**src/rtl/pipelined_main_control.sv**
```systemverilog
// Registered ID-stage main control for the 16-bit datapath: decodes {opcode, funct},
// resolves branches against the comparator and sequences flush, load-use stall, exception and halt.
module pipelined_main_control #(
    parameter int unsigned OP_W         = 4,
    parameter int unsigned FN_W         = 4,
    parameter int unsigned RA_W         = 4,
    parameter int unsigned FLUSH_CYCLES = 1
) (
    input  logic            clk,
    input  logic            rst_n,
    input  logic            instr_valid,
    input  logic [OP_W-1:0] opcode,
    input  logic [FN_W-1:0] funct,
    input  logic [1:0]      cmp,
    input  logic [RA_W-1:0] id_rs,
    input  logic [RA_W-1:0] id_rt,
    input  logic [RA_W-1:0] ex_rd,
    input  logic            exc_ack,
    output logic            ctl_alusrc1,
    output logic            ctl_alusrc2,
    output logic            ctl_memread,
    output logic            ctl_memwrite,
    output logic            ctl_memtoreg,
    output logic            ctl_strbyte,
    output logic            ctl_upperzero,
    output logic [1:0]      ctl_aluop,
    output logic [1:0]      ctl_regwrite,
    output logic [1:0]      ctl_signext,
    output logic            pc_write,
    output logic            ifid_write,
    output logic            ifid_flush,
    output logic            branch,
    output logic            exception,
    output logic            halted
);

    typedef enum logic [2:0] {
        S_RUN,
        S_STALL,
        S_FLUSH,
        S_EXC,
        S_HALTED
    } state_t;

    typedef struct packed {
        logic       alusrc1;
        logic       alusrc2;
        logic       memread;
        logic       memwrite;
        logic       memtoreg;
        logic       strbyte;
        logic       upperzero;
        logic [1:0] aluop;
        logic [1:0] regwrite;
        logic [1:0] signext;
    } ctl_t;

    localparam ctl_t       CTL_NOP    = '0;
    localparam logic [2:0] FLUSH_INIT = 3'(FLUSH_CYCLES - 1);

    state_t     state_q;
    ctl_t       ctl_q;
    ctl_t       ctl_d;
    logic [2:0] cnt_q;
    logic       branch_q;
    logic       exc_q;
    logic       halted_q;
    logic       flush_q;
    logic       pcw_q;
    logic       ifw_q;

    logic       illegal;
    logic       is_halt;
    logic       taken;
    logic       load_use;

    always_comb begin
        ctl_d   = CTL_NOP;
        illegal = 1'b0;
        is_halt = 1'b0;
        taken   = 1'b0;
        if ((opcode >> 4) != '0) begin
            illegal = 1'b1;
        end else begin
            case (opcode[3:0])
                4'b0000: begin
                    if (funct > FN_W'(7)) begin
                        illegal = 1'b1;
                    end else begin
                        ctl_d.aluop    = funct[1:0];
                        ctl_d.regwrite = 2'b01;
                    end
                end
                4'b0001, 4'b0010: begin
                    ctl_d.alusrc2   = 1'b1;
                    ctl_d.upperzero = 1'b1;
                    ctl_d.regwrite  = 2'b01;
                    ctl_d.aluop     = (opcode[1:0] == 2'b01) ? 2'b10 : 2'b11;
                end
                4'b0100: taken = (cmp == 2'b01);
                4'b0101: taken = (cmp == 2'b10);
                4'b0110: taken = (cmp == 2'b11);
                4'b0111: taken = 1'b1;
                4'b1010, 4'b1100: begin
                    ctl_d.alusrc1  = 1'b1;
                    ctl_d.alusrc2  = 1'b1;
                    ctl_d.memread  = 1'b1;
                    ctl_d.memtoreg = 1'b1;
                    ctl_d.signext  = 2'b01;
                    ctl_d.regwrite = opcode[2] ? 2'b01 : 2'b10;
                end
                4'b1011, 4'b1101: begin
                    ctl_d.alusrc1  = 1'b1;
                    ctl_d.alusrc2  = 1'b1;
                    ctl_d.memwrite = 1'b1;
                    ctl_d.strbyte  = ~opcode[2];
                    ctl_d.signext  = 2'b01;
                end
                4'b1111: is_halt = 1'b1;
                default: illegal = 1'b1;
            endcase
        end
    end

    // Hazard uses the bundle already issued to EX, i.e. the registered outputs.
    assign load_use = ctl_q.memread && (ex_rd != '0) && ((ex_rd == id_rs) || (ex_rd == id_rt));

    always_ff @(posedge clk) begin
        if (!rst_n) begin
            state_q  <= S_RUN;
            ctl_q    <= CTL_NOP;
            cnt_q    <= '0;
            branch_q <= 1'b0;
            exc_q    <= 1'b0;
            halted_q <= 1'b0;
            flush_q  <= 1'b0;
            pcw_q    <= 1'b1;
            ifw_q    <= 1'b1;
        end else begin
            ctl_q    <= CTL_NOP;
            branch_q <= 1'b0;
            case (state_q)
                // The stall cycle's exit edge re-decodes the held IF/ID instruction.
                S_RUN, S_STALL: begin
                    state_q <= S_RUN;
                    pcw_q   <= 1'b1;
                    ifw_q   <= 1'b1;
                    flush_q <= 1'b0;
                    if (instr_valid) begin
                        if (illegal) begin
                            state_q <= S_EXC;
                            exc_q   <= 1'b1;
                            pcw_q   <= 1'b0;
                            ifw_q   <= 1'b0;
                        end else if (is_halt) begin
                            state_q  <= S_HALTED;
                            halted_q <= 1'b1;
                            pcw_q    <= 1'b0;
                            ifw_q    <= 1'b0;
                        end else if (load_use) begin
                            state_q <= S_STALL;
                            pcw_q   <= 1'b0;
                            ifw_q   <= 1'b0;
                        end else if (taken) begin
                            state_q  <= S_FLUSH;
                            branch_q <= 1'b1;
                            flush_q  <= 1'b1;
                            cnt_q    <= FLUSH_INIT;
                        end else begin
                            ctl_q <= ctl_d;
                        end
                    end
                end
                S_FLUSH: begin
                    if (cnt_q == '0) begin
                        state_q <= S_RUN;
                        flush_q <= 1'b0;
                    end else begin
                        cnt_q   <= cnt_q - 3'd1;
                        flush_q <= 1'b1;
                    end
                end
                S_EXC: begin
                    if (exc_ack) begin
                        state_q <= S_RUN;
                        exc_q   <= 1'b0;
                        pcw_q   <= 1'b1;
                        ifw_q   <= 1'b1;
                    end
                end
                S_HALTED: begin
                    state_q <= S_HALTED;
                end
                default: begin
                    state_q <= S_RUN;
                end
            endcase
        end
    end

    assign ctl_alusrc1   = ctl_q.alusrc1;
    assign ctl_alusrc2   = ctl_q.alusrc2;
    assign ctl_memread   = ctl_q.memread;
    assign ctl_memwrite  = ctl_q.memwrite;
    assign ctl_memtoreg  = ctl_q.memtoreg;
    assign ctl_strbyte   = ctl_q.strbyte;
    assign ctl_upperzero = ctl_q.upperzero;
    assign ctl_aluop     = ctl_q.aluop;
    assign ctl_regwrite  = ctl_q.regwrite;
    assign ctl_signext   = ctl_q.signext;
    assign pc_write      = pcw_q;
    assign ifid_write    = ifw_q;
    assign ifid_flush    = flush_q;
    assign branch        = branch_q;
    assign exception     = exc_q;
    assign halted        = halted_q;

endmodule

```
**config.mk**
```make
export PLATFORM = asap7
export DESIGN_NAME = pipelined_main_control
export DESIGN_NICKNAME = d
export VERILOG_FILES = /design/src/rtl/pipelined_main_control.sv
export SDC_FILE = /design/constraint.sdc
export NUM_CORES = 1
export LEC_CHECK = 0
export BUFFER_PORTS_ARGS = -buffer_cell BUFx2_ASAP7_75t_R
export CAP_MARGIN = 20
export CORE_MARGIN = 0.75
export CORE_UTILIZATION = 47
export CORNER = BC
export DETAILED_ROUTE_END_ITERATION = 10
export GPL_TIMING_DRIVEN = 0
export PLACE_DENSITY_LB_ADDON = 0.2
export RECOVER_POWER = 100
export SLEW_MARGIN = 10
export SYNTH_ARGS = -nofsm -noshare
export SYNTH_HDL_FRONTEND = slang
export SYNTH_SLANG_ARGS = --single-unit
```
**constraint.sdc**
```tcl
# times in ps, capacitances in fF
create_clock -name clk -period 180 [get_ports clk]
set_input_delay 36 -clock clk [delete_from_list [all_inputs] [get_ports clk]]
set_output_delay 36 -clock clk [all_outputs]
set_load 5 [all_outputs]
```
After elaboration in Yosys (flattened, before gate mapping). Cells that the tools add are included.

Register bits: 23. Output and inout port bits: 19. Word-level logic and storage cells: 125.

Add/subtract/negate cells: 1. Magnitude comparators: 1. Equality and inequality tests: 30. Multiplexer cells: 47. Bitwise operators: 6. Reductions and logical operators: 24.

Operators by type and width (count): 3-bit 2-to-1 mux (11); 1-bit 2-to-1 mux (23); 4-bit == test (second input constant) (5); 2-bit != test (second input constant) (9); 4-bit by 3-bit == test with 1-bit output (second input constant) (4); 3-bit case mux with 4 select lines (1); 11-bit OR reduction (1); 4-bit == test (2); 1-bit case mux with 2 select lines (4); 4-bit AND reduction (2); 2-bit OR reduction (4); 8-bit OR reduction (1); 7-bit AND reduction (1); 7-bit OR reduction (1); 3-bit by 2-bit == test with 1-bit output (second input constant) (2); 3-bit logical NOT (2); 2-bit 2-to-1 mux (3); 1-bit NOT (6); 2-bit case mux with 3 select lines (1); 3-bit case mux with 2 select lines (1); 2-bit AND reduction (3); 6-bit OR reduction (1); 2-bit by 1-bit == test with 1-bit output (second input constant) (2); 2-bit == test (second input constant) (2); 15 further kinds (17).

Longest topological paths before layout. Gate-level depths: netlist (run 1).

Depth after elaboration: 8. Gate-level depth with buffers: 6. Gate-level depth less buffers: 5.

Worst setup path after synthesis (run 1). OpenSTA, ideal clock, no wires.

Kind: reg2reg. Start: reg state_q[2]. End: reg ctl_q (netlist bit ctl_regwrite[1]). Setup time: 15.4 ps. Arrival: 161.7 ps. Slack: 2.9 ps. Cell stages (with the launch flop): 6. Path buffers: 1. Clock period less this slack: 177.1 ps. Cells stage by stage: DFFHQNx1 > BUFx3 > AND3x4 > AND3x1 > AND4x2 > AND5x2.

Cells in the longest elaborated chain, start to end: 4.

Ends and longest elaborated chain: start, declared (line 61) `state_t state_q;`; start signal, assigned (line 130) `state_q <= S_RUN;`; start signal, assigned (line 145) `state_q <= S_RUN;`; start signal, assigned (line 151) `state_q <= S_EXC;`; 3-bit by 1-bit == test with 1-bit output / 3-bit logical NOT (equally long branches) (line 142) `case (state_q)`; 2-bit OR reduction * (line 142); 1-bit NOT (no line) *; 7-bit OR reduction (no line) *; end signal, assigned (line 170) `ctl_q <= ctl_d;`; end, declared (line 62) `ctl_t ctl_q;`.

Every way passes the cells marked *; elsewhere a longest branch is shown, timed or not. A chain may end at the register's enable or synchronous reset.

Worst setup path after layout (run 1).
Start: in opcode[1]. End: reg ctl_q (netlist bit ctl_regwrite[1]).

Cells in the longest elaborated chain, start to end: 4.

Ends and longest elaborated chain: start, declared (line 12) `input logic [OP_W-1:0] opcode,`; 4-bit == test, or another cell as far along (line 85) `case (opcode[3:0])`; 11-bit OR reduction (no line); 1-bit case mux with 2 select lines (line 85); 7-bit OR reduction (no line).

Parallel ways exist; a longest one is shown, timed or not.

==> reports/qor.yml, run 1 <==
status: "completed"
maxSlewViolCount: 0
critPathMaxFanout: 10
hold_viol: 0
rsz0062_at_grt: "false"
drv_cap: 0
postSynthCellCount: 161
track_usage_pct: 7.02
cts.sinks: 21
syn_avg_cell_area_um2: 0.124
start_kind: "primary input"
fmax_mhz: 5750
peakVddDrop_mv: 4.99
clkPwrFrac_pct: 28.4
p_int_uw: 298
gp_congestion: 0.507
wl_per_cell_um: 1.38
critPathKind: "primary input to register"
min_period_ps: 174
dp.final_hpwl_um: 289
power.total_uw: 410
die_h_um: 8.01
syn_area_um2: 19.9
fin_crit_sh_pct: 96.6
synth_area_leaders: "DFFHQNx1, XNOR2x2, AND2x2"
vias_per_cell: 5.84
wl_m2_um: 145
cts_hold_buffers: 0
power_density_nw_per_um2: 16400
hp-class: "primary input to register"
required_ps: 207
fin_area_um2: 25.0
dr.pass1.iters: 3
diodes: 0
synth_seq_cells: 21
synthArstFlopShare_pct: 0
seqPwrFrac_pct: 44.8
fin_ws_ps: 6.06
fin_nets: 236
cp.arrival_ps: 200
grt_pass1_wl_um: 615
vias: 1488
end_kind: "register"
worst_slew_pin_slew_ps: 36.6
clock_latency_ps: 34
ant_nets: 0
ys.warnings.count: 1
switching_power_uw: 112
leakagePower_uw: 0.0166
rows: 23
routed_wl_um: 352
synth_top_area_share_pct: 30.7
dieArea_um2: 64.2
wl_m4_um: 28
cts_root_buffer: "BUFx2"
p_comb_share_pct: 26.8
drive_gt1_share_pct: 53.1
setup_viol: 0
cts_buffers: 3
drc: 0
swShare_pct: 27.2
synth_seq_area_share_pct: 30.7
hold_ws_ps: 11.3
grt_overflow_total: 0
clock_path_buffers: 2
ioPinCount: 45
areaGrowthSynthToFinish_pct: 25.2
yosys.area.top_type: "DFFHQNx1"
relSlewSlack_pct: 88.6
cts_tree: "done"
skew_ps: 2.57
initial_core_util_pct: 49.6
path_clk_slew_ps: 28
fillers: 242
post-place-ws_ps: -20.9
grt_max_degree: 13
die-width_um: 8.01
syn-num-nets: 187
dpl_cell_area_um2: 24.1
design.core.area_um2: 40.2
port_buffers: 39
drt_iter0_drc: 25
m3_length_um: 165
dominantRegCellSynth: "DFFHQNx1"
grt_pass1_vias: 1503
ff2ff_setup_slack_ps: 7
final_core_util_pct: 62.1
yosys.cell_types.count: 39
h-tree-depth: 1
==> critical path, stage by stage <==
cell and delay, ps:
BUFx2 13, BUFx2 25, AND2x2 25, AO22x1 23
AOI22x1 13, AND4x2 33, AND5x2 30
==> state kept, by name, summed over array words and instances, names as in the netlist, 2 cells and up <==
register      count
state_q           3
ctl_regwrite      2
ctl_aluop         2
cnt_q             3
==> power by group through the flow <==
stage	clock network, uW	logic [uW]	registers (uW)
after floorplan	0	83.6	190
after global placement	0	106	190
after detailed placement	0	108	191
after CTS	117	110	183
after global routing	123	115	184
final	116	110	183
==> path summary, 6_finish.rpt <==
kind	from	end	cells after the start
setup / recovery	opcode[1]	ctl_regwrite[1]	7
hold reg to reg	cnt_q[2]	cnt_q[2]	1
hold / removal	opcode[0]	ctl_memwrite	2
setup reg to reg	state_q[1]	ctl_regwrite[1]	5
==> synthesized netlist by cell type, drive strengths merged, types with 2 or more instances <==
cell type / number
AO21: 7
OR4: 4
INV: 29
AO22: 2
OA31: 3
AND3: 15
OR3: 4
XNOR2: 9
AO32: 2
AND2: 14
NOR3: 2
OAI21: 3
NOR2: 6
AND4: 7
DFFHQN: 21
OA21: 9
OA211: 4
BUF: 11
==> cells in the final DEF (no fill, tap or decap), types with 2 or more instances in the layout <==
cell type	netlist	layout
AND2x2	13	14
AND3x1	13	12
AND3x4	1	2
AND4x1	2	3
AND4x2	5	5
AO21x1	7	7
AO22x1	1	2
AO32x1	2	2
BUFx2	5	50
BUFx3	2	4
BUFx6f	3	2
DFFHQNx1	21	21
INVx1	26	26
INVx2	2	2
NOR2x1	6	6
NOR3x1	2	2
OA211x2	4	4
OA21x2	9	9
OA31x2	3	3
OAI21x1	3	3
OR3x1	3	3
OR4x1	4	4
XNOR2x2	8	8
==> cell families (layout without fill, tap and decap cells) <==
logic type             after synthesis  count (layout)  synth area share [%]
AND/OR/NAND/NOR                     56              57                  28.9
buffers and inverters               40              87                  12.1
AO/OA/AOI/OAI                       33              33                  20.0
flip-flops                          21              21                  30.7
XOR/XNOR                            10              10                  8.11
other                                1               1                 0.219
==> per-stage QoR <==
step	TNS [ps]	std cells
2_1_floorplan	0	161
3_3_place_gp	-108	246
3_5_place_dp	-117	246
4_1_cts	0	251
5_1_grt	0	255
6_report	0	255
==> cell type report <==
type	count	area, um2	area share [%]
Buffer	11	1.01	4.03
Tap cell	46	1.34	5.37
Multi-Input combinational cell	100	11.5	46.1
Inverter	29	1.33	5.31
Clock buffer	4	0.452	1.81
Sequential cell	21	6.12	24.5
Timing Repair Buffer	43	3.18	12.7
Tie cell	1	0.0437	0.175
==> repair_timing <==
action                     4_1_cts  5_1_grt
setup endpoints to repair        3        3
hold endpoints to repair         0        0
cloned                           1        0
pin swaps                        1        2
gates resized for setup          1        0
setup buffers                    0        4
==> layer usage <==
layer	global-route usage [%]	up-vias	part of all wire (%)
M7	0	-	0
M6	0	0	0
M5	2.32	0	3.4
M4	2.20	14	8.0
M3	14.0	84	47
M2	15.6	756	41
M1	-	634	-
Power figures use the tool's default switching activity.
==> run 2, diff against run 1 <==
- PLACE_DENSITY: unset -> 0.77
- PLACE_DENSITY_LB_ADDON: 0.2 -> unset
- clock period: 180 -> 140 ps (I/O delays scaled with it)
==> reports/qor.yml, run 2 (same netlist as run 1, synthesis figures left out) <==
cp.arrival_ps: 191  # -10 ps
final_cell_mix: "BUFx2, INVx1, DFFHQNx1"
skew_ps: 2.40  # -0.174 ps
fin_crit_sh_pct: 117
critPathKind: "register to register"
end_kind: "register"
post-place-ws_ps: -49.9  # -29.1 ps
status: "complete, but fails checks"
wl_m2_um: 143  # -1.4%
ioPinCount: 45  # unchanged
clock_latency_ps: 35  # about the same
relSlewSlack_pct: 89.1  # +0.55 points
slowest_delay_ps: 39  # +6 ps
hold_viol: 0  # unchanged
placed_cells: 246  # unchanged
start_kind: "register"
die_h_um: 8.01  # unchanged
clock_path_buffers: 2  # unchanged
drt_iter0_drc: 35  # +40%
critPathMaxFanout: 5  # -5
drc: 0  # unchanged
track_usage_pct: 7.30  # +0.28 points
wl_per_cell_um: 1.43  # +3.3%
cts_root_buffer: "BUFx2"
crit_buf_inv: 1  # -1
required_ps: 167  # -39 ps
violations: "negative setup slack"
min_period_ps: 163
crit_start: "state_q[1]"
top_regs: "cnt_q: 3 flops, state_q: 3 flops"
maxSlewViolCount: 0  # unchanged
routed_wl_um: 365  # +3.7%
worst_slew_pin_slew_ps: 34.8  # -1.75 ps
hp-class: "primary input to register"
fin_cells: 256  # +0.39%
power.total_uw: 497  # +21%
fmax_mhz: 6130
vias: 1504  # +1.1%
top_layer: "M5"
leakagePower_uw: 0.0182  # +9.8%
grt_pass1_vias: 1491  # -0.80%
port_buffers: 39  # unchanged
drv_cap: 0  # unchanged
vias_per_cell: 5.88  # +0.68%
m3_length_um: 173  # +4.8%
cts.sinks: 21  # unchanged
dp.final_hpwl_um: 285  # -1.5%
path_clk_slew_ps: 26  # about the same
crit_chain: "BUFx3, AND3x4, AND3x4, AND4x2, AND4x2"
ff2ff_setup_slack_ps: -23  # -30 ps
cpMaxStageDelayCell: "DFFHQNx1"
fin_nets: 237  # +0.42%
dr.pass1.iters: 2  # -1
wl_m4_um: 31  # +11%
peakVddDrop_mv: 5.77  # +16%
initial_core_util_pct: 49.6  # unchanged
timing.rr.start: "state_q[1]"
final_core_util_pct: 64.3  # +2.2 points
diodes: 0  # unchanged
cts_buffers: 3  # unchanged
grt_pass1_wl_um: 621  # +0.98%
drive_gt1_share_pct: 57.1  # +4.0 points
rsz0062_at_grt: "true"
dieArea_um2: 64.2  # unchanged
final_common_cell: "BUFx2"
setup_viol: 14  # +14
gp_congestion: 0.509  # +0.34%
cp_top_family: "simple AND/OR/NAND/NOR gates"
h-tree-depth: 1  # unchanged
design.core.area_um2: 40.2  # unchanged
min_from: "opcode[0]"
grt_max_degree: 12  # -1
fin_ws_ps: -23.1  # -29.2 ps
die-width_um: 8.01  # unchanged
ant_nets: 0  # unchanged
areaGrowthSynthToFinish_pct: 29.7
power_density_nw_per_um2: 19200  # +17%
cts_tree: "done"
rows: 23  # unchanged
grt_overflow_total: 0  # unchanged
==> run 2: changes by cell type in the layout (fill, tap and decap cells not counted), moves of 3 or more <==
cell and change:
INVx1 -3, BUFx2 -9, BUFx6f +3, BUFx3 +6
==> run 2: final timing paths <==
path / to / depth (start not counted)
min reg2reg: cnt_q[2] / 1
max reg2reg: ctl_aluop[1] / 5
max: ctl_aluop[1] / 5
min: ctl_memwrite / 2
==> run 2: stage by stage <==
step                      hold WS (ps)  setup TNS [ps]  area (um2)
after floorplan                   36.1            -308        20.2
after global placement            39.2            -610        24.4
after detailed placement          40.5            -623        24.4
after CTS                         1.69            -186        25.7
after global routing             0.540            -234        25.9
final                             2.56            -182        25.9
==> run 2: metal layers <==
| layer | track usage (%) | vias up |
|---|---|---|
| M7 | 0 | - |
| M6 | 0 | 0 |
| M5 | 3.45 | 0 |
| M4 | 2.14 | 15 |
| M3 | 14.5 | 78 |
| M2 | 15.5 | 775 |
| M1 | - | 636 |
==> run 2: cell type report <==
class	count	area, um2
fillers	211	14.4
inverters	29	1.39
tie cells	1	0.0437
clock buffers	4	0.292
flip-flops and latches	21	6.12
multi-input cells	100	11.7
well taps	46	1.34
plain buffers	8	1.11
repair buffers	47	3.83
==> run 2: worst reg2reg max path, delay by kind of cell (launching register included) <==
family	cells	stage delay, ps
simple gates	4	101
flops	1	39
buf+inv	1	16
==> run 2: report_power, final <==
group	leakage [uW]	internal, uW	switching, uW	total, uW
registers	0.00342	233	2.74	236
clock network	0.000174	38.4	70.5	109
logic	0.0146	79.9	71.9	152
total	0.0182	352	145	497
==> run 2: timing repair <==
action / in CTS / in global routing
pin swaps: 9 / 2
setup endpoints to repair: 17 / 19
resized for setup: 14 / 8
setup buffers: 6 / 2
hold buffers: 0 / 0
gates cloned: 1 / 0
==> run 3, diff against run 2 <==
- CORE_UTILIZATION: 47 -> 40
- PLACE_DENSITY: 0.77 -> 0.67
==> reports/qor.yml, run 3 (same netlist as run 1, synthesis figures left out) <==
peakVddDrop_mv: 5.65  # -2.1%
areaGrowthSynthToFinish_pct: 32.6
cts_root_buffer: "BUFx2"
power.total_uw: 501  # +0.89%
dp.final_hpwl_um: 290  # +1.6%
clock_latency_ps: 35  # about the same
final_cell_mix: "BUFx2, INVx1, DFFHQNx1"
violations: "negative setup slack"
gr-usage-m2_pct: 14.7  # -0.76 points
cp_top_family: "simple AND/OR/NAND/NOR gates"
ioPinCount: 45  # unchanged
vias: 1526  # +1.5%
wl_m2_um: 152  # +6.3%
ant_nets: 0  # unchanged
rows: 25  # +8.7%
slowest_delay_ps: 40  # about the same
grt_max_degree: 12  # unchanged
grt_overflow_total: 0  # unchanged
drc: 0  # unchanged
dpl_cell_area_um2: 24.5  # +0.48%
critPathMaxFanout: 5  # unchanged
crit_chain: "BUFx3, AND3x4, AND3x4, AND4x2, AND4x2"
cts_buffers: 3  # unchanged
power_density_nw_per_um2: 18900  # -1.3%
worst_slew_pin_slew_ps: 34.5  # -0.335 ps
setup_viol: 17  # +3
min_period_ps: 165  # +1.75 ps
cts_tree: "done"
final_common_cell: "BUFx2"
clock_path_buffers: 2  # unchanged
required_ps: 167  # about the same
die-width_um: 8.56  # +6.8%
cp.arrival_ps: 192  # +2 ps
hp-class: "primary input to register"
start_kind: "register"
track_usage_pct: 6.71  # -0.59 points
grt_pass1_vias: 1571  # +5.4%
drive_gt1_share_pct: 57.3  # +0.13 points
m3_length_um: 181  # +4.6%
dr.pass1.iters: 2  # unchanged
fin_ws_ps: -24.9  # -1.75 ps
path_clk_slew_ps: 28  # about the same
wl_per_cell_um: 1.43  # +0.27%
design.core.area_um2: 47.4  # +18%
drt_iter0_drc: 35  # unchanged
hold_viol: 0  # unchanged
rsz0062_at_grt: "true"
gp_congestion: 0.495  # -2.8%
vias_per_cell: 5.80  # -1.2%
diodes: 0  # unchanged
crit_buf_inv: 1  # unchanged
drv_cap: 0  # unchanged
fin_area_um2: 26.4  # +2.3%
fin_crit_sh_pct: 118  # +1.3 points
grt-busiest-layer: "M2"
routed_wl_um: 376  # +3.0%
dieArea_um2: 73.3  # +14%
h-tree-depth: 1  # unchanged
cpMaxStageDelayCell: "DFFHQNx1"
end_kind: "register"
grtUsagem3_pct: 13.4  # -1.1 points
wl_m4_um: 29  # -6.5%
port_buffers: 39  # unchanged
status: "complete, but fails checks"
leakagePower_uw: 0.0189  # +3.5%
tns_ps: -271  # -88.7 ps
top_regs: "cnt_q: 3 flops, state_q: 3 flops"
fin_nets: 240  # +1.3%
maxSlewViolCount: 0  # unchanged
grt_pass1_wl_um: 672  # +8.2%
relSlewSlack_pct: 89.2  # +0.10 points
skew_ps: 3.57  # +1.17 ps
cts.sinks: 21  # unchanged
grt_use_m4_pct: 2.03  # -0.11 points
fmax_mhz: 6060  # -1.1%
initial_core_util_pct: 42.1  # -7.5 points
critPathKind: "register to register"
die_h_um: 8.56  # +6.8%
[run 3: layer usage]
layer / vias to the layer above / share of wire [%]
M2: 783 / 40
M5: 0 / 3.2
M7: - / 0
M6: 0 / 0
M1: 642 / -
M3: 86 / 48
M4: 15 / 7.7
[run 3: stage by stage]
step	worst slack (ps)	util [%]	instances	hold WS, ps
after floorplan	-33.9	-	161	36.1
after global placement	-50.2	51.7	250	39.2
after detailed placement	-50.6	51.7	250	39.6
after CTS	-25.0	55.9	265	1.65
after global routing	-26.9	55.8	263	0.247
final	-24.9	55.8	263	2.90
[run 3: final timing paths]
kind / start / endpoint / slack (ps) / cells after the start
worst min-delay path: opcode[0] / ctl_memwrite / 3 / 2
worst max-delay path: state_q[1] / ctl_aluop[1] / -25 / 5
worst min register to register: cnt_q[2] / cnt_q[2] / 40 / 1
worst max register to register: state_q[1] / ctl_aluop[1] / -25 / 5
[run 3: where the power goes]
part	total [uW]	leakage (uW)	internal, uW	switching [uW]
clock network	108	0.000174	38.4	69.7
registers	236	0.00342	233	2.77
logic	157	0.0153	83.8	73.1
[run 3: layout make-up]
| type | instances | area, um2 |
|---|---|---|
| fill | 255 | 20.9 |
| clock buffer | 4 | 0.292 |
| tap | 50 | 1.46 |
| buffer | 8 | 1.11 |
| tie | 1 | 0.0437 |
| sequential | 21 | 6.12 |
| timing repair buffer | 50 | 4.30 |
| inverter | 29 | 1.40 |
| multi-input combinational | 100 | 11.7 |
[run 3: timing repair]
item                       in CTS  in global routing
setup buffers                  11                  0
pin swaps                      13                  5
resized for setup              21                  6
hold buffers                    0                  0
gates cloned                    1                  0
setup endpoints to repair      17                 22
